**src/rtl/sram_req_bridge_pkg.sv**
```systemverilog
// Shared sizing helpers for the SRAM request bridge: response entry width and
// byte-to-word address conversion widths.
package sram_req_bridge_pkg;

  localparam int BRG_FLAG_W = 2;

  function automatic int brg_rsp_w(input int data_width);
    return data_width + BRG_FLAG_W;
  endfunction

  function automatic int brg_byte_sh(input int data_width);
    return $clog2(data_width / 8);
  endfunction

  function automatic int brg_sram_aw(input int data_depth);
    return $clog2(data_depth);
  endfunction

endpackage

```
**src/rtl/sram_rsp_fifo.sv**
```systemverilog
// Synchronous response FIFO; simultaneous push and pop is legal at any fill level.
module sram_rsp_fifo #(
  parameter int WIDTH = 66,
  parameter int DEPTH = 4
) (
  input  logic                   clk,
  input  logic                   rst_n,
  input  logic                   i_push,
  input  logic                   i_pop,
  input  logic [WIDTH-1:0]       i_wdata,
  output logic [WIDTH-1:0]       o_rdata,
  output logic                   o_full,
  output logic                   o_empty,
  output logic [$clog2(DEPTH):0] o_count
);

  localparam int PW = $clog2(DEPTH);
  localparam logic [PW-1:0] PTR_ONE = PW'(1);
  localparam logic [PW:0]   CNT_ONE = (PW + 1)'(1);
  localparam logic [PW:0]   CNT_MAX = (PW + 1)'(DEPTH);

  logic [WIDTH-1:0] r_mem [DEPTH];
  logic [PW-1:0]    r_wr_ptr;
  logic [PW-1:0]    r_rd_ptr;
  logic [PW:0]      r_count;
  logic             w_push;
  logic             w_pop;

  assign o_empty = (r_count == '0);
  assign o_full  = (r_count == CNT_MAX);
  assign o_count = r_count;
  assign o_rdata = r_mem[r_rd_ptr];

  assign w_pop  = i_pop & ~o_empty;
  assign w_push = i_push & (~o_full | w_pop);

  always_ff @(posedge clk or negedge rst_n) begin
    if (!rst_n) begin
      r_wr_ptr <= '0;
      r_rd_ptr <= '0;
      r_count  <= '0;
    end else begin
      if (w_push) r_wr_ptr <= r_wr_ptr + PTR_ONE;
      if (w_pop)  r_rd_ptr <= r_rd_ptr + PTR_ONE;
      case ({w_push, w_pop})
        2'b10:   r_count <= r_count + CNT_ONE;
        2'b01:   r_count <= r_count - CNT_ONE;
        default: r_count <= r_count;
      endcase
    end
  end

  // Storage carries data only; validity is tracked by the pointers and count.
  always_ff @(posedge clk) begin
    if (w_push) r_mem[r_wr_ptr] <= i_wdata;
  end

endmodule

```
**src/rtl/sram_req_bridge.sv**
```systemverilog
// Initiator for a single-port SRAM with 1-cycle read latency: issues requests,
// buffers in-order responses in a FIFO, and grants credit only when a slot is free.
module sram_req_bridge
  import sram_req_bridge_pkg::*;
#(
  parameter int DATA_WIDTH = 64,
  parameter int DATA_DEPTH = 1024,
  parameter int ADDR_WIDTH = 32,
  parameter int RSP_DEPTH  = 4
) (
  input  logic                          clk,
  input  logic                          rst_n,
  input  logic                          req_valid,
  output logic                          req_ready,
  input  logic                          req_write,
  input  logic [ADDR_WIDTH-1:0]         req_addr,
  input  logic [DATA_WIDTH-1:0]         req_wdata,
  input  logic [DATA_WIDTH/8-1:0]       req_be,
  output logic                          rsp_valid,
  input  logic                          rsp_ready,
  output logic                          rsp_write,
  output logic                          rsp_err,
  output logic [DATA_WIDTH-1:0]         rsp_rdata,
  output logic                          sram_ce,
  output logic                          sram_we,
  output logic [$clog2(DATA_DEPTH)-1:0] sram_addr,
  output logic [DATA_WIDTH/8-1:0]       sram_be,
  output logic [DATA_WIDTH-1:0]         sram_dataw,
  input  logic [DATA_WIDTH-1:0]         sram_datar
);

  localparam int RSP_W   = brg_rsp_w(DATA_WIDTH);
  localparam int BYTE_SH = brg_byte_sh(DATA_WIDTH);
  localparam int SRAM_AW = brg_sram_aw(DATA_DEPTH);
  localparam int CW      = $clog2(RSP_DEPTH) + 1;

  logic [ADDR_WIDTH-1:0] w_widx;
  logic                  w_oor;
  logic                  w_accept;
  logic [CW-1:0]         w_outstanding;
  logic [CW-1:0]         w_fifo_count;
  logic                  w_fifo_full;
  logic                  w_fifo_empty;
  logic [RSP_W-1:0]      w_push_entry;
  logic [RSP_W-1:0]      w_head;
  logic [DATA_WIDTH-1:0] w_rdata_p1;
  logic                  w_pop;

  logic                  r_pend_p1;
  logic                  r_write_p1;
  logic                  r_err_p1;

  // Stage 0: credit check and combinational SRAM issue
  assign w_widx        = req_addr >> BYTE_SH;
  assign w_oor         = (w_widx >= ADDR_WIDTH'(DATA_DEPTH));
  assign w_outstanding = CW'(r_pend_p1) + w_fifo_count;
  assign req_ready     = rst_n & ~w_fifo_full & (w_outstanding < CW'(RSP_DEPTH));
  assign w_accept      = req_valid & req_ready;

  assign sram_ce    = w_accept & ~w_oor;
  assign sram_we    = req_write;
  assign sram_addr  = w_widx[SRAM_AW-1:0];
  assign sram_be    = req_write ? req_be : '0;
  assign sram_dataw = req_wdata;

  always_ff @(posedge clk or negedge rst_n) begin
    if (!rst_n) r_pend_p1 <= 1'b0;
    else        r_pend_p1 <= w_accept;
  end

  always_ff @(posedge clk) begin
    r_write_p1 <= req_write;
    r_err_p1   <= w_oor;
  end

  // Stage 1: SRAM read data is valid now; build the entry and push unconditionally
  assign w_rdata_p1   = (!r_write_p1 && !r_err_p1) ? sram_datar : '0;
  assign w_push_entry = {r_write_p1, r_err_p1, w_rdata_p1};
  assign w_pop        = rsp_valid & rsp_ready;

  sram_rsp_fifo #(
    .WIDTH (RSP_W),
    .DEPTH (RSP_DEPTH)
  ) u_rsp_fifo (
    .clk     (clk),
    .rst_n   (rst_n),
    .i_push  (r_pend_p1),
    .i_pop   (w_pop),
    .i_wdata (w_push_entry),
    .o_rdata (w_head),
    .o_full  (w_fifo_full),
    .o_empty (w_fifo_empty),
    .o_count (w_fifo_count)
  );

  assign rsp_valid = ~w_fifo_empty;
  assign rsp_write = w_head[RSP_W-1];
  assign rsp_err   = w_head[RSP_W-2];
  assign rsp_rdata = w_head[DATA_WIDTH-1:0];

endmodule

```
**config.mk**
```make
export PLATFORM = ihp-sg13g2
export DESIGN_NAME = sram_req_bridge
export DESIGN_NICKNAME = d
export VERILOG_FILES = /design/src/rtl/sram_req_bridge_pkg.sv /design/src/rtl/sram_rsp_fifo.sv /design/src/rtl/sram_req_bridge.sv
export SDC_FILE = /design/constraint.sdc
export NUM_CORES = 1
export LEC_CHECK = 0
export BUFFER_PORTS_ARGS = -buffer_cell sg13g2_buf_2
export CORE_MARGIN = 35
export CORE_UTILIZATION = 40
export CTS_CLUSTER_SIZE = 4
export DETAILED_ROUTE_END_ITERATION = 7
export PLACE_DENSITY = 0.72
export SLEW_MARGIN = 20
export SYNTH_ARGS = -nofsm -noshare
export SYNTH_HDL_FRONTEND = slang
export SYNTH_HIERARCHICAL = 1
export SYNTH_SLANG_ARGS = --single-unit
```
**constraint.sdc**
```tcl
create_clock -name clk -period 2.5 [get_ports clk]
set_input_delay 0.5 -clock clk [delete_from_list [all_inputs] [get_ports clk]]
set_output_delay 0.5 -clock clk [all_outputs]
set_load 0.01 [all_outputs]
```
==> flow_summary.ini, run 1 <==
[outcome]
status = finished, violations left
violations = max-fanout violations

[floorplanning]
die_y_um = 315
initial_utilization_pct = 40.6
nWellTaps = 0
dieArea_um2 = 99300
dieWidth_um = 315
rows = 64
ios = 325
core_area_um2 = 59200

[finish]
antenna_cells = 0
num-fill-cells = 3033
nNetsFinal = 1524
drive_gt1_share_pct = 23.1
area_growth_pct = 27.7

[sta]
skew_ps = 6.64
slew_headroom_pct = 77.8
hold_viol_final = 0
tns_ps = 0
rsz0062_at_grt = false
drv_fanout = 1
setup_ws_ps = 389
worst_pin_slew_ps = 556
period_share_pct = 84.4
drv_slew = 0
post-route-min-period_ps = 2110
fmax_mhz = 474
setup_viol = 0

[route]
vias_per_cell = 5.58
antenna_left = 0
dr.pass1.iters = 4
detail_route.wl_per_cell_um = 33.8
vias = 7597
drt_iter0_markers = 214
drt_drc_violations_left = 0
routed_wl_mm = 45.9

[clocking]
holdBufCountCts = 0
clk_latency_ps = 390
cts_root_buf = buf_8
cts_resized = 0
tritoncts = built
h-tree-depth = 4
numCtsBuffers = 86
cts_setup_buffers = 0
clk_pin_slew_ps = 20
clk_path_buf_depth = 3
cts_sinks = 274

[critical_path]
start_kind = flip-flop
critPathRequiredTime_ps = 2000
path_common_cell = buf_2
crit_type = reg2out
slowest_stage = dfrbpq_1
crit_path_max_incr_delay_ps = 390
path_cells = buf_8, buf_2, mux4_1, buf_2
path_max_fanout = 8
arrival_ps = 1610
worst_setup_path_end_kind = output port

[run]
maxCapViolations = 0

[synthesis]
synth_comb_area_leader = multiplexers
synth_compound_area_share_pct = 0.256
synth-xor-area-share_pct = 0.362
syn_inst = 870
synthMuxAreaShare_pct = 30.4
synth-simple-area-share_pct = 4.67
yosysSeqAreaShare_pct = 55.8
synth_warnings = 4
syn_area_um2 = 24000
synth-seq-cells = 274
synth_area_leaders = dfrbpq_1, mux2_1, mux4_1
syn_avg_cell_area_um2 = 27.6
synth_top_area_share_pct = 55.8
synth_top_area_cell = dfrbpq_1
synthDistinctLibCells = 34
ys.flop_type = dfrbpq_1

[placed_design]
io_buffers = 173
place_congestion = 0.519
place_ws_ps = 542
hpwlAfterDp_mm = 35.0

[grt]
grt_max_degree = 17
grt_usage_pct = 6.02
grt_antenna_before_repair = 0
first_global_vias = 8800
grt_pass1_wl_mm = 68.0
grt_overflow = 0

[power_and_ir_drop]
power_density_nw_per_um2 = 523
peakVddDrop_mv = 5.61
cellLeakagePower_nw = 2050

[hold_path]
min_path_type = reg2reg
-- worst max-delay path: cells and delay by family (launching register included) --
kind	cells	cell delay (ps)
flip-flops	1	390
multiplexers	1	320
buffers and inverters	3	510
-- layout by cell type (no fill, tap or decap), types with 5 or more instances in the layout --
master,n
and2_1,74
buf_1,58
buf_16,96
buf_2,197
buf_8,6
dfrbpq_1,274
mux2_1,264
mux4_1,66
nor2_1,6
nor4_2,5
tiehi,266
-- registers in the layout, indices dropped and copies added (netlist names) --
signal	cells
u_rsp_fifo/r_wr_ptr	2
r_write_p1	1
u_rsp_fifo/o_count	3
u_rsp_fifo/r_rd_ptr	2
r_pend_p1	1
u_rsp_fifo/r_mem	264
r_err_p1	1
-- synthesized netlist by cell type (5+ instances only) --
cell,instances
and2_1,74
buf_1,84
buf_16,17
buf_2,6
buf_4,9
buf_8,19
dfrbpq_1,274
mux2_1,264
mux4_1,66
nor2_1,6
nor4_2,5
-- final cells by class --
cell class / instances / area [um2] / area share, %
repair buffers: 264 / 2380 / 7.76
tie cells: 266 / 1930 / 6.28
clock buffers: 97 / 4380 / 14.3
multi-input cells: 456 / 8580 / 27.9
flip-flops and latches: 274 / 13400 / 43.7
inverters: 3 / 18.1 / 0.0591
clock inverters: 1 / 7.26 / 0.0236
-- worst paths after layout --
| check | startpoint | to | slack, ps | depth (start not counted) |
|---|---|---|---|---|
| max | u_rsp_fifo/r_rd_ptr[0] | rsp_rdata[16] | 390 | 4 |
| min | u_rsp_fifo/r_wr_ptr[0] | u_rsp_fifo/r_wr_ptr[0] | 290 | 1 |
| max reg2reg | u_rsp_fifo/o_count[2] | u_rsp_fifo/r_mem[2][21] | 740 | 8 |
| min reg2reg | u_rsp_fifo/r_wr_ptr[0] | u_rsp_fifo/r_wr_ptr[0] | 290 | 1 |
| max in group asynchronous | rst_n | u_rsp_fifo/r_wr_ptr[1] | 1930 | 2 |
| min in group asynchronous | rst_n | r_pend_p1 | 540 | 2 |
-- metal layers --
layer,routed length [um],GRT usage (%)
Metal5,0,0
Metal4,289,0.0214
Metal3,21000,10.2
Metal2,24600,14.3
-- power by group --
part | internal (mW) | switching (mW) | total (mW)
Sequential | 6.10 | 0.0785 | 6.18
Clock | 5.58 | 1.88 | 7.46
Combinational | 1.61 | 0.819 | 2.43
Total | 13.3 | 2.78 | 16.1
-- logic make-up after synthesis --
family | after synthesis
and+or+nand+nor | 114
DFF | 274
muxes | 330
buffers and inverters | 138
other | 2
xor gates and xnor gates | 6
AOI/OAI and AO/OA | 6
-- per-stage QoR --
| step | area [um2] | hold WS, ps | power, mW | instances | utilization (%) |
|---|---|---|---|---|---|
| floorplan | 26000 | 271 | 8.50 | 1134 | - |
| global placement | 26300 | 285 | 8.66 | 1263 | 44.5 |
| detailed placement | 26300 | 287 | 8.67 | 1263 | 44.5 |
| CTS | 30700 | 253 | 16.2 | 1361 | 51.9 |
| global route | 30700 | 274 | 16.5 | 1361 | 51.9 |
| finish | 30700 | 294 | 16.1 | 1361 | 51.9 |
Note: power is estimated with default switching activity, not from simulation.
==> run 2, diff against run 1 <==
- clock period: 2.5 -> 2 ns (I/O delays scaled with it)
==> run 2 against run 1 <==
Net effect:
- the run still ends with max-fanout violations unresolved
- flip-flop and latch count unchanged
- global-route usage about the same
- sequential power up 25%
- wire length up 1.2%
- register-to-register slack worse by 310 ps
- clock skew up 9.6 ps
- first-iteration DRC count up 14%
- combinational power up 28%
- via count up 0.72%
==> flow_summary.ini, run 2 (same netlist as run 1, synthesis figures left out) <==
[sta]
hold_viol_final = 0
worst_pin_slew_ps = 380
rsz0062_at_grt = false
drv_fanout = 1
skew_ps = 16.2
slew_headroom_pct = 84.8
drv_slew = 0
setup_viol = 0
fmax_mhz = 528
tns_ps = 0
period_share_pct = 94.7
post-route-min-period_ps = 1890

[floorplanning]
dieWidth_um = 315
initial_utilization_pct = 40.6
dieArea_um2 = 99300
ios = 325
rows = 64
die_y_um = 315
nWellTaps = 0
core_area_um2 = 59200

[route]
routed_wl_mm = 46.5
detail_route.wl_per_cell_um = 34.0
vias = 7652
drt_drc_violations_left = 0
drt_iter0_markers = 244
vias_per_cell = 5.61
dr.pass1.iters = 4
antenna_left = 0

[critical_path]
worstReg2RegEnd = u_rsp_fifo/r_mem[3][19]
reg2reg_from = u_rsp_fifo/o_count[2]
worst_setup_path_end_kind = output port
rr_worst_depth = 8
r2r_setup_slack_ps = 430
arrival_ps = 1490
start_kind = flip-flop
crit_type = reg2out
path_max_fanout = 7
critPathRequiredTime_ps = 1600

[clocking]
h-tree-depth = 4
tritoncts = built
cts_sinks = 274
clk_path_buf_depth = 3
numCtsBuffers = 86
holdBufCountCts = 0
cts_root_buf = buf_8
clk_latency_ps = 400
clk_pin_slew_ps = 20
cts_resized = 0
cts_setup_buffers = 0

[power_and_ir_drop]
power_density_nw_per_um2 = 655
cellLeakagePower_nw = 2050
peakVddDrop_mv = 5.92

[grt]
grt_pass1_wl_mm = 67.7
first_global_vias = 8719
grt_usage_pct = 6.05
grt_antenna_before_repair = 0
grt_overflow = 0
grt_max_degree = 17

[hold_path]
hold_depth = 3
hold_start = req_valid
min_to = r_pend_p1
min_path_type = in2reg

[outcome]
violations = max-fanout violations
status = finished, violations left

[placed_design]
hpwlAfterDp_mm = 35.3
place_area_um2 = 26400
io_buffers = 173
place_congestion = 0.520
dpl.cell_count = 1267

[finish]
antenna_cells = 0
nNetsFinal = 1528
stdcell_count = 1365
postLayoutCoreUtil_pct = 52.0
final_cell_area_um2 = 30800
layout_common_cells = dfrbpq_1, tiehi, mux2_1
drive_gt1_share_pct = 23.2
area_growth_pct = 28.2
layout_commonest_cell = dfrbpq_1
largest_reg_flops = 264
regMostFlops = u_rsp_fifo/r_mem

[run]
maxCapViolations = 0
[run 2: worst max path at each step]
stage | depth (start not counted) | start | end | slack [ps]
2_1_floorplan | 9 | rsp_ready | u_rsp_fifo/r_mem[1][64] | 620
3_5_place_dp | 8 | rsp_ready | u_rsp_fifo/r_mem[0][62] | 270
4_1_cts | 4 | u_rsp_fifo/r_rd_ptr[0] | rsp_rdata[44] | 50
6_report | 4 | u_rsp_fifo/r_rd_ptr[0] | rsp_rdata[55] | 110
3_3_place_gp | 8 | rsp_ready | u_rsp_fifo/r_mem[0][62] | 270
5_1_grt | 4 | u_rsp_fifo/r_rd_ptr[0] | rsp_rdata[62] | 6
[run 2: critical path, stage by stage (launching register included)]
cell and delay (ps):
dfrbpq_1 190, buf_1 180, buf_1 320, mux4_1 310, buf_2 100
[run 2: cell type report]
class,count,area [um2]
inverter,3,18.1
tie,266,1930
clock buffer,97,4380
multi-input combinational,456,8580
sequential,274,13400
clock inverter,1,7.26
timing repair buffer,268,2480
fill,3027,28400
[run 2: power breakdown]
part           internal, mW  switching, mW  total, mW
Combinational          2.05           1.07       3.12
Sequential             7.62         0.0811       7.70
Clock                  6.97           2.40       9.37
Total                  16.6           3.55       20.2
[run 2: metal layers]
metal   share of wire (%)  wire length (um)  global-route usage (%)
Metal4               0.23               106                       0
Metal2                 55             25700                    14.8
Metal3                 44             20700                    9.89
Metal5                  0                 0                       0
[run 2: per-stage QoR]
step / hold WS (ps) / total power [mW] / setup slack (ps)
finish: 195 / 20.2 / 105
detailed placement: 286 / 10.9 / 273
global placement: 284 / 10.9 / 267
global route: 163 / 20.7 / 6.21
floorplan: 271 / 10.6 / 625
CTS: 155 / 20.3 / 48.7
==> run 3, diff against run 2 <==
- ABC_AREA: not set -> 1
- PLACE_DENSITY: 0.72 -> 0.74
- clock period: 2 -> 1.7 ns (I/O delays scaled with it)
==> run 3 against run 2 <==
Net effect:
- the run still ends with max-fanout violations unresolved
- first-iteration DRC count rose by 120%
- combinational power grew 57%
- worst hold slack worse by 130 ps
- synthesized cell count grew 77%
- core utilization is 1.8 points higher
- clock skew shrank 7.8 ps
- critical endpoint is now rsp_rdata[12]
==> flow_summary.ini, run 3 <==
[outcome]
status = finished, violations left
violations = max-fanout violations

[route]
metal3_length_mm = 23.2
antenna_left = 0
drt_iter0_markers = 543
wl_metal2_mm = 29.6
dr.pass1.iters = 5
wl_metal4_mm = 1.38
vias_per_cell = 5.47
drt_drc_violations_left = 0
detail_route.wl_per_cell_um = 26.0
vias = 11400
routed_wl_mm = 54.2

[power_and_ir_drop]
seq_power_share_pct = 36.4
power_density_nw_per_um2 = 754
cellLeakagePower_nw = 2040
intPower_mw = 19.4
power.switching_mw = 5.69
power_frac_comb_pct = 19.6
power_mw = 25.0
peakVddDrop_mv = 8.67
power_frac_clock_pct = 44.0
p_sw_share_pct = 22.7

[floorplanning]
core_area_um2 = 61700
dieWidth_um = 321
nWellTaps = 0
rows = 65
die_y_um = 321
ios = 325
dieArea_um2 = 103000
initial_utilization_pct = 40.9

[synthesis]
synthDistinctLibCells = 26
synth-seq-cells = 274
synth_area_leaders = dfrbpq_1, nand2_1, o21ai_1
syn_inst = 1537
syn_avg_cell_area_um2 = 16.4
yosys-top-cells-count = nand2_1, dfrbpq_1, o21ai_1
synth_top_area_cell = dfrbpq_1
yosysMostFrequentCell = nand2_1
synth_top_area_share_pct = 53.2
ys.flop_type = dfrbpq_1
yosysSeqAreaShare_pct = 53.2
syn_area_um2 = 25300
synth_warnings = 4

[clocking]
clk_latency_ps = 400
clk_pin_slew_ps = 20
cts_root_buf = buf_8
cts_sinks = 274
tritoncts = built
h-tree-depth = 4
clk_path_buf_depth = 3
numCtsBuffers = 86

[sta]
drv_fanout = 1
period_share_pct = 95.5
tns_ps = 0
rsz0062_at_grt = true
drv_slew = 0
hold_viol_final = 0
slew_headroom_pct = 80.8
post-route-min-period_ps = 1620
worst_pin_slew_ps = 480
setup_ws_ps = 76.4
skew_ps = 8.43
setup_viol = 0
fmax_mhz = 616

[grt]
first_global_vias = 11800
grt_max_degree = 17
grt_pass1_wl_mm = 81.5
grt_overflow = 0
grt_antenna_before_repair = 0
grt_usage_pct = 6.69

[finish]
regMostFlops = u_rsp_fifo/r_mem
layout_commonest_cell = nand2_1
area_growth_pct = 31.6
drive_gt1_share_pct = 26.5
postLayoutCoreUtil_pct = 53.9
num-fill-cells = 3319
largest_reg_flops = 264
layout_common_cells = nand2_1, dfrbpq_1, tiehi
nNetsFinal = 2251
antenna_cells = 0

[placed_design]
place_ws_ps = 19.8
io_buffers = 173
place_congestion = 0.550
hpwlAfterDp_mm = 40.6

[critical_path]
path_max_fanout = 8
start_kind = flip-flop
arrival_ps = 1280
worst_setup_path_end_kind = output port
crit_type = reg2out
critPathRequiredTime_ps = 1360

[run]
maxCapViolations = 0

[hold_path]
min_path_type = in2reg
## run 3: layer usage
metal	vias to the layer above	global-route usage, %	share of wire [%]
Metal1	6042	-	-
Metal2	5130	16.5	55
Metal3	254	10.7	43
Metal4	0	0.123	2.5
Metal5	-	0	0
## run 3: cells by family (layout without fill, tap and decap cells)
group	count (synthesis)	count (layout)	synth area share (%)
other	2	266	0.0575
AO/OA/AOI/OAI	462	462	17.1
flip-flops	274	274	53.2
XOR/XNOR	5	5	0.287
AND/OR/NAND/NOR	521	521	17.5
buffers and inverters	273	560	11.9
## run 3: worst max-delay path: stages (launching register included)
cell and delay (ps):
dfrbpq_2 240, buf_8 120, buf_8 90, buf_8 80, buf_8 80, a21oi_1 60, a22oi_1 100, buf_2 110
## run 3: metrics by stage
| stage | hold WS (ps) | instance area, um2 | cells |
|---|---|---|---|
| 2_1_floorplan | 267 | 27200 | 1801 |
| 3_5_place_dp | 281 | 28100 | 1977 |
| 3_3_place_gp | 277 | 28100 | 1977 |
| 6_report | 68.2 | 33200 | 2088 |
| 4_1_cts | 25.7 | 32600 | 2076 |
| 5_1_grt | 23.0 | 33200 | 2088 |
## run 3: area by class of cell
| cell class | count | area, um2 | area share, % |
|---|---|---|---|
| inverter | 87 | 497 | 1.50 |
| multi-input combinational | 988 | 8830 | 26.6 |
| tie | 266 | 1930 | 5.81 |
| clock inverter | 1 | 7.26 | 0.0218 |
| clock buffer | 97 | 4380 | 13.2 |
| timing repair buffer | 375 | 4160 | 12.5 |
| sequential | 274 | 13400 | 40.4 |
## run 3: worst paths after layout
path	from	endpoint	slack, ps	cells past startpoint
max	u_rsp_fifo/r_rd_ptr[0]	rsp_rdata[12]	80	7
min	req_write	r_write_p1	70	1
max reg2reg	u_rsp_fifo/o_count[1]	u_rsp_fifo/r_mem[0][17]	180	15
min reg2reg	u_rsp_fifo/r_mem[2][2]	u_rsp_fifo/r_mem[2][2]	290	2
max in group asynchronous	rst_n	u_rsp_fifo/r_rd_ptr[1]	1270	2
min in group asynchronous	rst_n	u_rsp_fifo/o_count[1]	410	2
## run 3: what timing repair did
item                                    CTS  global route
endpoints found under the setup margin   69           262
setup buffers                             1            12
hold buffers                              0             0
resized for setup                        46            89
pin swaps                                 2            13
## run 3: power by group through the flow
stage	Combinational, mW	Clock [mW]	Sequential, mW
finish	4.91	11.0	9.12
floorplan	2.49	0	9.11
CTS	4.40	11.1	9.11
detailed placement	4.18	0	9.16
global route	5.40	11.4	9.14
global placement	4.12	0	9.16
